`config.mk`:
```
export PLATFORM = asap7
export DESIGN_NAME = fifo_multi_ch
export DESIGN_NICKNAME = d
export VERILOG_FILES = /design/src/rtl/fifo_multi_ch.sv
export SDC_FILE = /design/constraint.sdc
export NUM_CORES = 1
export LEC_CHECK = 0
export ABC_AREA = 0
export BUFFER_PORTS_ARGS = -buffer_cell BUFx2_ASAP7_75t_R
export CORE_MARGIN = 1.5
export CORE_UTILIZATION = 55
export CORNER = BC
export CTS_CLUSTER_SIZE = 40
export DETAILED_ROUTE_END_ITERATION = 16
export GPL_TIMING_DRIVEN = 0
export PLACE_DENSITY = 0.7
export SLEW_MARGIN = 25
export SYNTH_ARGS = -nofsm -noshare
export SYNTH_HDL_FRONTEND = slang
export SYNTH_SLANG_ARGS = --single-unit
export TNS_END_PERCENT = 100
```
`constraint.sdc`:
```
# times in ps, capacitances in fF
create_clock -name clk -period 860 [get_ports clk]
set_input_delay 0 -clock clk [delete_from_list [all_inputs] [get_ports clk]]
set_output_delay 0 -clock clk [all_outputs]
set_load 1 [all_outputs]
```
`src/rtl/fifo_multi_ch.sv`:
```
// fifo_multi_ch: NUM_CH independent FIFOs sharing one push port and one pop port.
// Each channel has its own pointers, occupancy count and status flags. Pop data
// is registered and qualified by fifo_rd_valid for one cycle.
// Optional build macro FIFO_STICKY_ERR_EN: error bits latch until reset_L=0
// instead of pulsing for one cycle.
module fifo_multi_ch #(
    parameter int NUM_CH    = 4,
    parameter int CH_L      = 2,
    parameter int DEPTH     = 8,
    parameter int PTR_L     = 3,
    parameter int WORD_SIZE = 10
) (
    input  logic                 clk,
    input  logic                 reset_L,
    input  logic                 fifo_wr,
    input  logic [CH_L-1:0]      wr_ch,
    input  logic [WORD_SIZE-1:0] fifo_data_in,
    input  logic                 fifo_rd,
    input  logic [CH_L-1:0]      rd_ch,
    input  logic [PTR_L:0]       full_threshold,
    input  logic [PTR_L:0]       empty_threshold,
    output logic [WORD_SIZE-1:0] fifo_data_out,
    output logic                 fifo_rd_valid,
    output logic [NUM_CH-1:0]    fifo_full,
    output logic [NUM_CH-1:0]    fifo_empty,
    output logic [NUM_CH-1:0]    almost_full,
    output logic [NUM_CH-1:0]    almost_empty,
    output logic [NUM_CH-1:0]    error
);

    localparam logic [PTR_L:0] FULL_CNT = (PTR_L+1)'(DEPTH);

    logic [WORD_SIZE-1:0] mem    [NUM_CH][DEPTH];
    logic [PTR_L-1:0]     wr_ptr [NUM_CH];
    logic [PTR_L-1:0]     rd_ptr [NUM_CH];
    logic [PTR_L:0]       count  [NUM_CH];

    logic                 rd_ok;
    logic                 wr_ok;
    logic [NUM_CH-1:0]    push_sel;
    logic [NUM_CH-1:0]    pop_sel;
    logic [NUM_CH-1:0]    err_vec;

    // Accept/reject decisions for this cycle's push and pop, plus per-channel selects.
    // NOTE: every always_comb output gets a default first, so no path can infer a latch.
    always_comb begin
        push_sel = '0;
        pop_sel  = '0;
        err_vec  = '0;
        rd_ok    = fifo_rd && (count[rd_ch] != '0);
        // A full channel still takes a push when the same channel pops this cycle.
        wr_ok    = fifo_wr && ((count[wr_ch] != FULL_CNT) || (rd_ok && (rd_ch == wr_ch)));
        for (int i = 0; i < NUM_CH; i++) begin
            push_sel[i] = wr_ok && (wr_ch == CH_L'(i));
            pop_sel[i]  = rd_ok && (rd_ch == CH_L'(i));
        end
        if (fifo_wr && !wr_ok) err_vec[wr_ch] = 1'b1;
        if (fifo_rd && !rd_ok) err_vec[rd_ch] = 1'b1;
    end

    // Storage write; contents are meaningless until the pointers say otherwise.
    // NOTE: the memory array has no reset; pointers and counts alone define validity.
    always_ff @(posedge clk) begin
        if (wr_ok) mem[wr_ch][wr_ptr[wr_ch]] <= fifo_data_in;
    end

    // Pointers, counts, registered pop data and error reporting.
    // NOTE: sequential state uses non-blocking assignments so every read sees pre-edge values.
    always_ff @(posedge clk or negedge reset_L) begin
        if (!reset_L) begin
            for (int i = 0; i < NUM_CH; i++) begin
                wr_ptr[i] <= '0;
                rd_ptr[i] <= '0;
                count[i]  <= '0;
            end
            fifo_data_out <= '0;
            fifo_rd_valid <= 1'b0;
            error         <= '0;
        end else begin
            fifo_rd_valid <= rd_ok;
            if (rd_ok) fifo_data_out <= mem[rd_ch][rd_ptr[rd_ch]];
            for (int i = 0; i < NUM_CH; i++) begin
                if (push_sel[i]) wr_ptr[i] <= wr_ptr[i] + 1'b1;
                if (pop_sel[i])  rd_ptr[i] <= rd_ptr[i] + 1'b1;
                case ({push_sel[i], pop_sel[i]})
                    2'b10:   count[i] <= count[i] + 1'b1;
                    2'b01:   count[i] <= count[i] - 1'b1;
                    default: count[i] <= count[i];
                endcase
            end
`ifdef FIFO_STICKY_ERR_EN
            error <= error | err_vec;
`else
            error <= err_vec;
`endif
        end
    end

    // Status flags decoded straight from the registered counts.
    always_comb begin
        fifo_full    = '0;
        fifo_empty   = '0;
        almost_full  = '0;
        almost_empty = '0;
        for (int i = 0; i < NUM_CH; i++) begin
            fifo_full[i]    = (count[i] == FULL_CNT);
            fifo_empty[i]   = (count[i] == '0);
            almost_full[i]  = (count[i] >= full_threshold);
            almost_empty[i] = (count[i] <= empty_threshold);
        end
    end

endmodule

```
==> results of run 1 <==
[metal layers]
| layer | up-vias | wire [um] | GRT usage |
|---|---|---|---|
| M2 | 12900 | 2910 | 0.347 |
| M4 | 233 | 1400 | 0.0498 |
| M1 | 8443 | - | - |
| M3 | 2205 | 4340 | 0.318 |
| M5 | 6 | 380 | 0.0408 |
| M6 | 0 | 9 | 0 |
| M7 | - | 0 | 0 |
[path summary, 6_finish.rpt]
check                             end  slack [ps]  cells after the start
hold reg to reg             wr_ptr[8]          41                      1
max in group asynchronous   count[10]         800                      5
min in group asynchronous  wr_ptr[11]           8                      5
hold / removal               error[2]           3                      5
setup reg to reg             count[5]         438                     15
setup / recovery             count[5]         438                     15
[logic make-up after synthesis]
kind of cell    count (synthesis)
other cells                     1
compound gates                601
fa+ha+maj                      28
flops                         375
xor+xnor                       18
buf+inv                       574
simple gates                  801
[power breakdown]
part,leakage [nW],internal [mW],switching (mW),total [mW]
clock network,8.00,0.260,0.239,0.499
registers,57.9,1.19,0.170,1.36
logic,136,0.561,0.568,1.13
total,202,2.01,0.978,2.99
[worst reg2reg max path: cells and delay by family (launching register included)]
family / cells / stage delay [ps]
AOI/OAI and AO/OA: 4 / 81
adders and majority gates: 1 / 47
buffers and inverters: 4 / 74
DFF: 1 / 61
and+or+nand+nor: 6 / 145
[repair_timing]
item,in CTS,in global routing
setup buffers,0,0
endpoints found under the hold margin,409,0
hold buffers,80,0
[layout make-up]
class | instances | area [sq um]
Timing Repair Buffer | 133 | 9.70
Sequential cell | 375 | 114
Inverter | 372 | 16.3
Fill cell | 2777 | 204
Clock inverter | 5 | 0.321
Tie cell | 55 | 2.41
Multi-Input combinational cell | 1448 | 144
Buffer | 202 | 17.2
Clock buffer | 32 | 8.02
Tap cell | 168 | 4.90
[metrics by stage]
step           utilization  cells
3_5_place_dp         0.581   2673
4_1_cts              0.608   2790
2_1_floorplan            -   2452
5_1_grt              0.608   2790
6_report             0.608   2790
3_3_place_gp         0.581   2673
[cells in the final DEF, fill, tap and decap left out, types with 8 or more instances in the layout]
cell type,count
NAND2x2,30
NAND2x1,209
OA211x2,171
DFFASRHQNx1,55
OR2x2,19
TIEHIx1,55
AO32x1,12
AO33x2,20
AND3x1,330
BUFx16f,18
BUFx3,27
AO21x1,335
OA31x2,14
BUFx8,8
DFFHQNx1,320
OA21x2,20
BUFx4f,17
OR4x1,63
INVx1,371
BUFx2,284
OR3x1,56
MAJx2,24
NOR2x1,37
AND2x2,44
XNOR2x2,12
[flip-flops by register name, indices dropped and copies added (netlist names)]
name / flops
mem: 320
count: 16
rd_ptr: 12
wr_ptr: 12
fifo_data_out: 10
error: 4
fifo_rd_valid: 1
==> key figures, run 1 <==
Status
  – Result of the run: completed

Setup path
  – Peak per-stage delay on the critical path: 61 ps
  – Cell with the largest stage delay on the worst path: DFFASRHQNx1
  – Category of the most critical setup path: flip-flop to flip-flop
  – Worst Setup Start Kind: flip-flop
  – Cell repeated most along the worst path: NAND2x1
  – CP Cell Sequence: AND4x1 > BUFx3 > OAI22x1 > OR3x1 > NAND2x1 > INVx2 > AO211x2 > BUFx12f > BUFx3 > NAND2x1 > AND2x2 > FAx1 > NAND2x1 > AO32x1 > OA211x2
  – Worst r2r src: count[13]
  – Arrival time reported for the critical path endpoint: 478 ps
  – Buf/Inv on CP: 4
  – Launching instance or port of the critical path: count[13]
  – Crit-path leading delay family: simple AND/OR/NAND/NOR gates
  – Crit end category: flip-flop
  – Crit path required time: 916 ps
  – Critical path fanouts, max: 10

Hold path
  – HP Class: input pin to flip-flop
  – Worst Hold Launch: wr_ch[1]

Layout
  – Synthesis-to-layout area growth: 8.66%
  – Fraction of layout instances using a drive strength above 1: 0.285
  – Final layout net count: 2638
  – Finished layout cell area: 317 sq um
  – Ant diodes: 0

Placement
  – Detailed placement HPWL: between 6000 and 7000 um
  – Final weighted congestion in routability-driven placement: 0.661
  – Setup slack at placement: approximately 450 ps
  – Number of port buffers: 53
  – Cell Area, Placed: 303 sq um

Timing
  – Highest attainable clock frequency: around 2400 MHz
  – Slew of the pin with the lowest slew margin: ~210 ps
  – Worst hold margin: roughly 2.9 ps
  – Final Hold Fails: 0
  – Worst max-slew margin expressed relative to the limit: 0.346
  – Time the final worst path needs with I/O delays and setup: between 400 and 500 ps
  – Crit share post-route: 0.490
  – Total Negative Setup Slacks: 0 ps
  – RSZ-0062 raised after global routing: no
  – Final setup viols: 0
  – Least setup slack across all paths after layout: between 400 and 500 ps
  – Max Transition Viols Final: 0
  – Max Clock Skew: 8.97 ps

Clocking
  – Number of sinks handled by clock tree synthesis: about 380
  – CTS Root Buffer Type: BUFx8
  – Number of buffers added by the clock tree synthesis step: 21
  – TritonCTS clock tree: done
  – Register clock-pin slew on the reported worst setup and hold paths: 16 ps
  – H-tree depth: 1
  – Buffer levels on the longest clock path: 3
  – Number of gates given a new drive strength after cts: 0
  – Clock latency reported for the late side of the worst-skew pair: ~73 ps

Floorplanning
  – Floorplan die height: ~26 um
  – Placement row count: 84
  – I/O pin count: between 50 and 60
  – Effective utilization at floorplan: 0.560
  – Die Outline Area: ~680 sq um
  – Area of the core: between 500 and 600 sq um
  – Horizontal extent of the die: around 26 um

Routing
  – Routed wire per std cell: 3.24 um
  – Vias after detailed routing: about 24k
  – Antenna viol nets, final: 0
  – Avg Vias per Cell: 8.51
  – Number of remaining DRC errors: 0
  – DRT Wirelength: 9030 um
  – First DRT Iteration DRCs: 810
  – Pre-antenna DRT Iters: 4

Synth
  – Register bit count reported by yosys: between 300 and 400
  – Part of the Yosys area used for sequential elements: 0.391
  – Largest cells by area after synthesis: DFFHQNx1 32%, AO21x1 10%, AND3x1 9.9%
  – Parity-gate share of the synthesized area counting xor and xnor cells: 0.00989
  – Number of distinct standard cells referenced by the synthesized netlist: 43
  – Share of the synthesized area in the top cell type: 0.320
  – Synth Area per Inst: 0.122 sq um
  – Ys Warns: 1
  – Synth Flop Type: DFFHQNx1
  – Arithmetic-cell share of the synthesized area counting full adders, half adders and majority gates: 0.0136
  – Basic-gate share of the synthesized area counting and, or, nand and nor cells: 0.252
  – Post-synthesis instance area: roughly 300 sq um
  – Leading post-synthesis cells by instance count: 371 x INVx1, 335 x AO21x1, 330 x AND3x1
  – Synthesized instance count: roughly 2.4k
  – Compound-gate portion of the synthesized area: 0.218
  – Synth area leader: DFFHQNx1
  – Proportion of synthesized flip-flops having asynchronous set or reset: 0.147
  – Dominant combinational cell family by area after synthesis: simple AND/OR/NAND/NOR gates
  – Cell with the most instances after synthesis: INVx1

Power and ir drop
  – Maximum resistive drop on vdd: 2.52 mV
  – Lkg Pwr: 202 nW
  – Power density normalized to cell area: 9410 nW/um^2
  – Total power: about 3 mW

GRT
  – First-pass GRT wire length: roughly 13000 um
  – Remaining global-route overflow: 0
  – Tot GR Track Use: 0.155
  – Pin count of the biggest net entering global routing: 56
  – Via count of the first global-routing pass: between 15k and 20k

Job
  – Number of maximum-capacitance constraint violations: 0
Power figures use the tool's default switching activity.
==> run 2, diff against run 1 <==
- PLACE_DENSITY: 0.7 -> 0.73
- clock period: 860 -> 360 ps (I/O delays scaled with it)
==> key figures, run 2 (synthesized netlist as in run 1, its figures left out) <==
Status
  – Result of the run: completed

Layout
  – Commonest cells after routing, fill and taps aside: 371 x INVx1, 335 x AO21x1, 330 x AND3x1
  – Post-route non-filler standard cell count: 2836 (+1.6%)
  – Commonest non-fill, non-tap cell in the layout: INVx1
  – Ant diodes: 0 (unchanged)
  – Fraction of layout instances using a drive strength above 1: 0.298 (+0.0138)
  – Final layout net count: 2684 (+1.7%)
  – Synthesis-to-layout area growth: 10.5%
  – Number of flip-flops in the largest register: 320 (unchanged)

Setup path
  – R2R Setup Slk: 4 ps (-434 ps)
  – Buf/Inv on CP: 4 (unchanged)
  – Launching instance or port of the critical path: count[3]
  – Reg2reg end: count[13]
  – Worst r2r src: count[3]
  – Critical path fanouts, max: 6 (-4)
  – Peak per-stage delay on the critical path: 57 ps (-3 ps)
  – Worst-case reg-to-reg path depth: 15 (unchanged)
  – Worst Setup Start Kind: flip-flop
  – CP Cell Sequence: AND4x1 > BUFx3 > OAI22x1 > OR3x1 > NAND2x1 > INVx2 > AO211x2 > BUFx12f > BUFx12f > NAND2x2 > AND2x4 > FAx1 > NAND2x1 > AO32x1 > OA211x2
  – Crit end category: flip-flop
  – Arrival time reported for the critical path endpoint: 410 ps (-69 ps)
  – Crit path depth: 15 (unchanged)
  – Crit path required time: 413 ps (-503 ps)
  – Category of the most critical setup path: flip-flop to flip-flop
  – Crit-path leading delay family: simple AND/OR/NAND/NOR gates
  – Cell with the largest stage delay on the worst path: DFFASRHQNx1
  – Capturing instance or port of the critical path: count[13]

Placement
  – Final weighted congestion in routability-driven placement: 0.656 (-0.65%)
  – Setup slack at placement: -39.9 ps (-488 ps)
  – Detailed placement HPWL: 6340 um (-1.7%)
  – Number of port buffers: 53 (unchanged)
  – Placed Cells: 2673 (unchanged)

Routing
  – First DRT Iteration DRCs: 789 (-2.6%)
  – Vias after detailed routing: 23.9k (+0.49%)
  – Number of remaining DRC errors: 0 (unchanged)
  – DRT Wirelength: 8890 um (-1.6%)
  – Routed wire per std cell: 3.14 um (-3.1%)
  – Avg Vias per Cell: 8.41 (-1.1%)
  – Antenna viol nets, final: 0 (unchanged)
  – Pre-antenna DRT Iters: 5 (+1)

Timing
  – Highest attainable clock frequency: 2810 MHz (+18%)
  – Least setup slack across all paths after layout: 3.78 ps (-434 ps)
  – Slew of the pin with the lowest slew margin: 212 ps (+2.75 ps)
  – Max Clock Skew: 10.5 ps (+1.49 ps)
  – Worst max-slew margin expressed relative to the limit: 0.337 (-0.00860)
  – Total Negative Setup Slacks: 0 ps (unchanged)
  – Worst hold margin: 2.67 ps (-0.262 ps)
  – Time the final worst path needs with I/O delays and setup: 356 ps (-65.5 ps)
  – Crit share post-route: 0.990 (+0.499)
  – Final Hold Fails: 0 (unchanged)
  – Final setup viols: 0 (unchanged)
  – Max Transition Viols Final: 0 (unchanged)

Floorplanning
  – Die Outline Area: 678 sq um (unchanged)
  – I/O pin count: 57 (unchanged)
  – Floorplan die height: 26.0 um (unchanged)
  – Effective utilization at floorplan: 0.560 (unchanged)
  – Horizontal extent of the die: 26.0 um (unchanged)
  – Area of the core: 522 sq um (unchanged)
  – Placement row count: 84 (unchanged)

GRT
  – Tot GR Track Use: 0.152 (-0.00245)
  – Pin count of the biggest net entering global routing: 56 (unchanged)
  – Remaining global-route overflow: 0 (unchanged)
  – Via count of the first global-routing pass: 20.3k (+1.9%)
  – First-pass GRT wire length: 12500 um (-0.89%)

Power and ir drop
  – Clock share of power: 0.169 (+0.002)
  – Total power: 7.29 mW (+140%)
  – Combinational power share: 0.389 (+0.011)
  – Total net switching power: 2.38 mW (+140%)
  – Portion of total power attributed to sequential cells: 0.442 (-0.013)
  – Maximum resistive drop on vdd: 6.70 mV (+170%)
  – Lkg Pwr: 208 nW (+2.9%)
  – Proportion of total power due to net switching: 0.327 (-0.000539)
  – Int Pwr: 4.90 mW (+140%)
  – Power density normalized to cell area: 22600 nW/um^2 (+140%)

Clocking
  – CTS Root Buffer Type: BUFx8
  – Buffer levels on the longest clock path: 3 (unchanged)
  – Number of sinks handled by clock tree synthesis: 375 (unchanged)
  – TritonCTS clock tree: done
  – H-tree depth: 1 (unchanged)
  – Clock latency reported for the late side of the worst-skew pair: 74 ps (about the same)
  – Register clock-pin slew on the reported worst setup and hold paths: 16 ps (about the same)
  – Number of buffers added by the clock tree synthesis step: 21 (unchanged)

Job
  – Number of maximum-capacitance constraint violations: 0 (unchanged)

Hold path
  – HP Class: input pin to flip-flop
-- run 2: worst min path at each step --
stage	to	slack, ps	depth (start not counted)	from
2_1_floorplan	count[0]	-17	0	reset_L
3_3_place_gp	mem[1][30]	30	3	fifo_data_in[0]
3_5_place_dp	mem[1][30]	30	3	fifo_data_in[0]
4_1_cts	error[3]	0.1	5	wr_ch[1]
5_1_grt	error[3]	2	5	wr_ch[1]
6_report	error[0]	3	5	rd_ch[0]
-- run 2: metrics by stage --
step | cell area (sq um) | utilization
final | 322 | 0.618
after detailed placement | 303 | 0.581
after CTS | 320 | 0.614
after global placement | 303 | 0.581
after global routing | 322 | 0.618
after floorplan | 295 | -
-- run 2: cell type report --
type | instances | area (sq um)
well taps | 168 | 4.90
plain buffers | 202 | 17.6
tie cells | 55 | 2.41
repair buffers | 179 | 13.7
fillers | 2740 | 199
clock buffers | 30 | 8.06
clock inverters | 7 | 0.642
multi-input cells | 1448 | 145
flip-flops and latches | 375 | 114
inverters | 372 | 16.3
-- run 2: power by group through the flow --
stage                     Combinational [mW]  Sequential (mW)  Clock (mW)
final                                   2.84             3.22        1.23
after CTS                               2.75             3.22        1.22
after global placement                  2.58             3.29           0
after global routing                    2.92             3.25        1.27
after floorplan                         2.22             3.24           0
after detailed placement                2.61             3.29           0
-- run 2: tightest hold or removal path, cell delays in order --
cell and delay [ps]:
BUFx2 16, BUFx2 26, NOR2x1 16, AO32x1 16
BUFx2 13
-- run 2: per-layer routing --
layer	share of wire	wire length [um]	vias up	global-route usage
M7	0	0	-	0
M4	0.16	1420	246	0.0477
M3	0.49	4350	2342	0.320
M1	-	-	8535	-
M6	0.0010	9	0	0
M2	0.31	2780	12700	0.335
M5	0.038	334	8	0.0379
-- run 2: timing repair --
item                                    CTS  global route
endpoints found under the setup margin    8             7
hold buffers                             80             1
pin swaps                                 7            12
hold endpoints to repair                409             1
gates resized for setup                   6             4
setup buffers                            21            24
==> run 3, diff against run 2 <==
--- a/config.mk
+++ b/config.mk
@@ -9,2 +9,3 @@
 export BUFFER_PORTS_ARGS = -buffer_cell BUFx2_ASAP7_75t_R
+export CORE_ASPECT_RATIO = 1.4
 export CORE_MARGIN = 1.5
--- a/constraint.sdc
+++ b/constraint.sdc
@@ -4,2 +4,2 @@
 set_output_delay 0 -clock clk [all_outputs]
-set_load 1 [all_outputs]
+set_load 5 [all_outputs]
==> key figures, run 3 (synthesized netlist as in run 1, its figures left out) <==
GRT
  – Remaining global-route overflow: 0 (unchanged)
  – Via count of the first global-routing pass: 20.7k (+1.8%)
  – Pin count of the biggest net entering global routing: 56 (unchanged)
  – Tot GR Track Use: 0.150 (-0.00208)
  – First-pass GRT wire length: 12500 um (+0.44%)

Clocking
  – Clock latency reported for the late side of the worst-skew pair: 72 ps (about the same)
  – Buffer levels on the longest clock path: 3 (unchanged)
  – H-tree depth: 1 (unchanged)
  – Register clock-pin slew on the reported worst setup and hold paths: 15 ps (about the same)
  – CTS Root Buffer Type: BUFx8
  – Number of buffers added by the clock tree synthesis step: 20 (-4.8%)
  – TritonCTS clock tree: done
  – Number of sinks handled by clock tree synthesis: 375 (unchanged)

Status
  – Result of the run: completed

Routing
  – Avg Vias per Cell: 8.27 (-1.7%)
  – Pre-antenna DRT Iters: 5 (unchanged)
  – First DRT Iteration DRCs: 739 (-6.3%)
  – Number of remaining DRC errors: 0 (unchanged)
  – Antenna viol nets, final: 0 (unchanged)
  – Routed M4 length: 1200 um (-15%)
  – DRT Wirelength: 8910 um (+0.18%)
  – M2 Wirelength: 2610 um (-6.0%)
  – Wire length on M3: 4600 um (+5.8%)
  – Vias after detailed routing: 23.6k (-0.96%)
  – Routed wire per std cell: 3.12 um (-0.59%)

Timing
  – Final Hold Fails: 0 (unchanged)
  – Max Clock Skew: 8.73 ps (-1.73 ps)
  – Slew of the pin with the lowest slew margin: 216 ps (+3.84 ps)
  – Max Transition Viols Final: 0 (unchanged)
  – Highest attainable clock frequency: 2810 MHz (+0.24%)
  – Worst max-slew margin expressed relative to the limit: 0.325 (-0.0120)
  – Final setup viols: 0 (unchanged)
  – Total Negative Setup Slacks: 0 ps (unchanged)
  – Time the final worst path needs with I/O delays and setup: 355 ps (-0.850 ps)
  – Crit share post-route: 0.987 (-0.00236)

Layout
  – Synthesis-to-layout area growth: 10.6%
  – Fill cell total of the finished layout: 2766 (+0.95%)
  – Number of flip-flops in the largest register: 320 (unchanged)
  – Commonest cells after routing, fill and taps aside: 371 x INVx1, 335 x AO21x1, 330 x AND3x1
  – Final layout net count: 2674 (-0.37%)
  – Ant diodes: 0 (unchanged)
  – Sequential cell area: 114 sq um (unchanged)
  – Fraction of layout instances using a drive strength above 1: 0.297 (-0.00113)
  – Commonest non-fill, non-tap cell in the layout: INVx1
  – Total area of multi-input combinational cells: 145 sq um (unchanged)

Placement
  – Detailed placement HPWL: 6450 um (+1.8%)
  – Number of port buffers: 53 (unchanged)
  – Final weighted congestion in routability-driven placement: 0.673 (+2.5%)

Power and ir drop
  – Maximum resistive drop on vdd: 6.59 mV (-1.7%)
  – Power density normalized to cell area: 22800 nW/um^2 (+1.1%)
  – Total power: 7.37 mW (+1.2%)
  – Lkg Pwr: 207 nW (-0.64%)

Floorplanning
  – Placement row count: 100 (+19%)
  – Die Outline Area: 680 sq um (+0.28%)
  – Floorplan die height: 30.3 um (+16%)
  – Horizontal extent of the die: 22.5 um (-14%)
  – Effective utilization at floorplan: 0.556 (-0.00336)
  – Area of the core: 525 sq um (+0.60%)
  – I/O pin count: 57 (unchanged)

Setup path
  – Arrival time reported for the critical path endpoint: 421 ps (+11 ps)
  – Crit end category: flip-flop
  – Worst Setup Start Kind: flip-flop
  – Crit path required time: 425 ps (+12 ps)
  – Critical path fanouts, max: 10 (+4)
  – Category of the most critical setup path: flip-flop to flip-flop

Job
  – Number of maximum-capacitance constraint violations: 0 (unchanged)

Hold path
  – HP Class: input pin to async pin
-- run 3: cell count changes in the layout (fill, tap and decap cells not counted), moves of 2 or more --
cell    previous run  this run
AND4x1             5         1
AND4x2             0         4
BUFx2            286       284
BUFx3             69        62
BUFx4f            15        17
-- run 3: final cells by class --
cell class,count,share of cell area
flip-flops and latches,375,0.354
tie cells,55,0.00745
multi-input cells,1448,0.448
repair buffers,174,0.0411
plain buffers,198,0.0531
inverters,372,0.0504
well taps,200,0.0181
clock inverters,6,0.00235
clock buffers,30,0.0256
-- run 3: metrics by stage --
stage	cell area [sq um]	instances	utilization	hold slack [ps]	setup slack, ps
2_1_floorplan	295	2452	-	-16.9	-0.631
6_report	323	2858	0.615	3.60	4.63
4_1_cts	322	2852	0.614	0.00319	0.0424
5_1_grt	323	2858	0.615	4.80	-0.779
3_3_place_gp	305	2705	0.580	28.9	-34.4
3_5_place_dp	305	2705	0.580	29.5	-34.9
-- run 3: report_power, final --
group / leakage [nW] / internal (mW) / switching, mW
sequential: 57.9 / 2.83 / 0.380
clock: 8.65 / 0.659 / 0.587
combinational: 140 / 1.44 / 1.48
total: 207 / 4.93 / 2.45
-- run 3: what timing repair did --
| item | in CTS | in global routing |
|---|---|---|
| endpoints found under the hold margin | 402 | 0 |
| pin swaps | 9 | 9 |
| setup buffers | 31 | 10 |
| resized for setup | 1 | 7 |
| hold buffers | 80 | 0 |
| endpoints found under the setup margin | 8 | 5 |
-- run 3: per-layer routing --
layer  global-route usage  share of wire  vias up
M3                  0.331           0.52     2145
M6                      0        0.00079        0
M7                      0              0        -
M1                      -              -     8515
M5                 0.0553          0.055        6
M4                 0.0398           0.13      295
M2                  0.303           0.29    12700
-- run 3: critical path, cell delays in order (launching register included) --
cell and delay, ps:
DFFASRHQNx1 40, BUFx3 15, AND4x2 33, NOR3x2 15, OR3x1 26, NAND2x1 16, INVx2 9, AO211x2 20
BUFx12f 16, BUFx12f 14, NAND2x2 11, AND2x2 19, FAx1 33, BUFx3 19, NAND2x1 6, AO32x1 22
OA211x2 27
-- run 3: final timing paths --
check                           startpoint                to  slack (ps)  cells past startpoint
max                               count[8]         count[13]           5                     16
min                                reset_L         rd_ptr[5]           4                      5
max reg2reg                       count[8]         count[13]           5                     16
min reg2reg                      wr_ptr[2]         wr_ptr[2]          41                      1
max in group asynchronous          reset_L  fifo_data_out[2]         300                      5
min in group clk           fifo_data_in[2]        mem[1][42]           4                      6
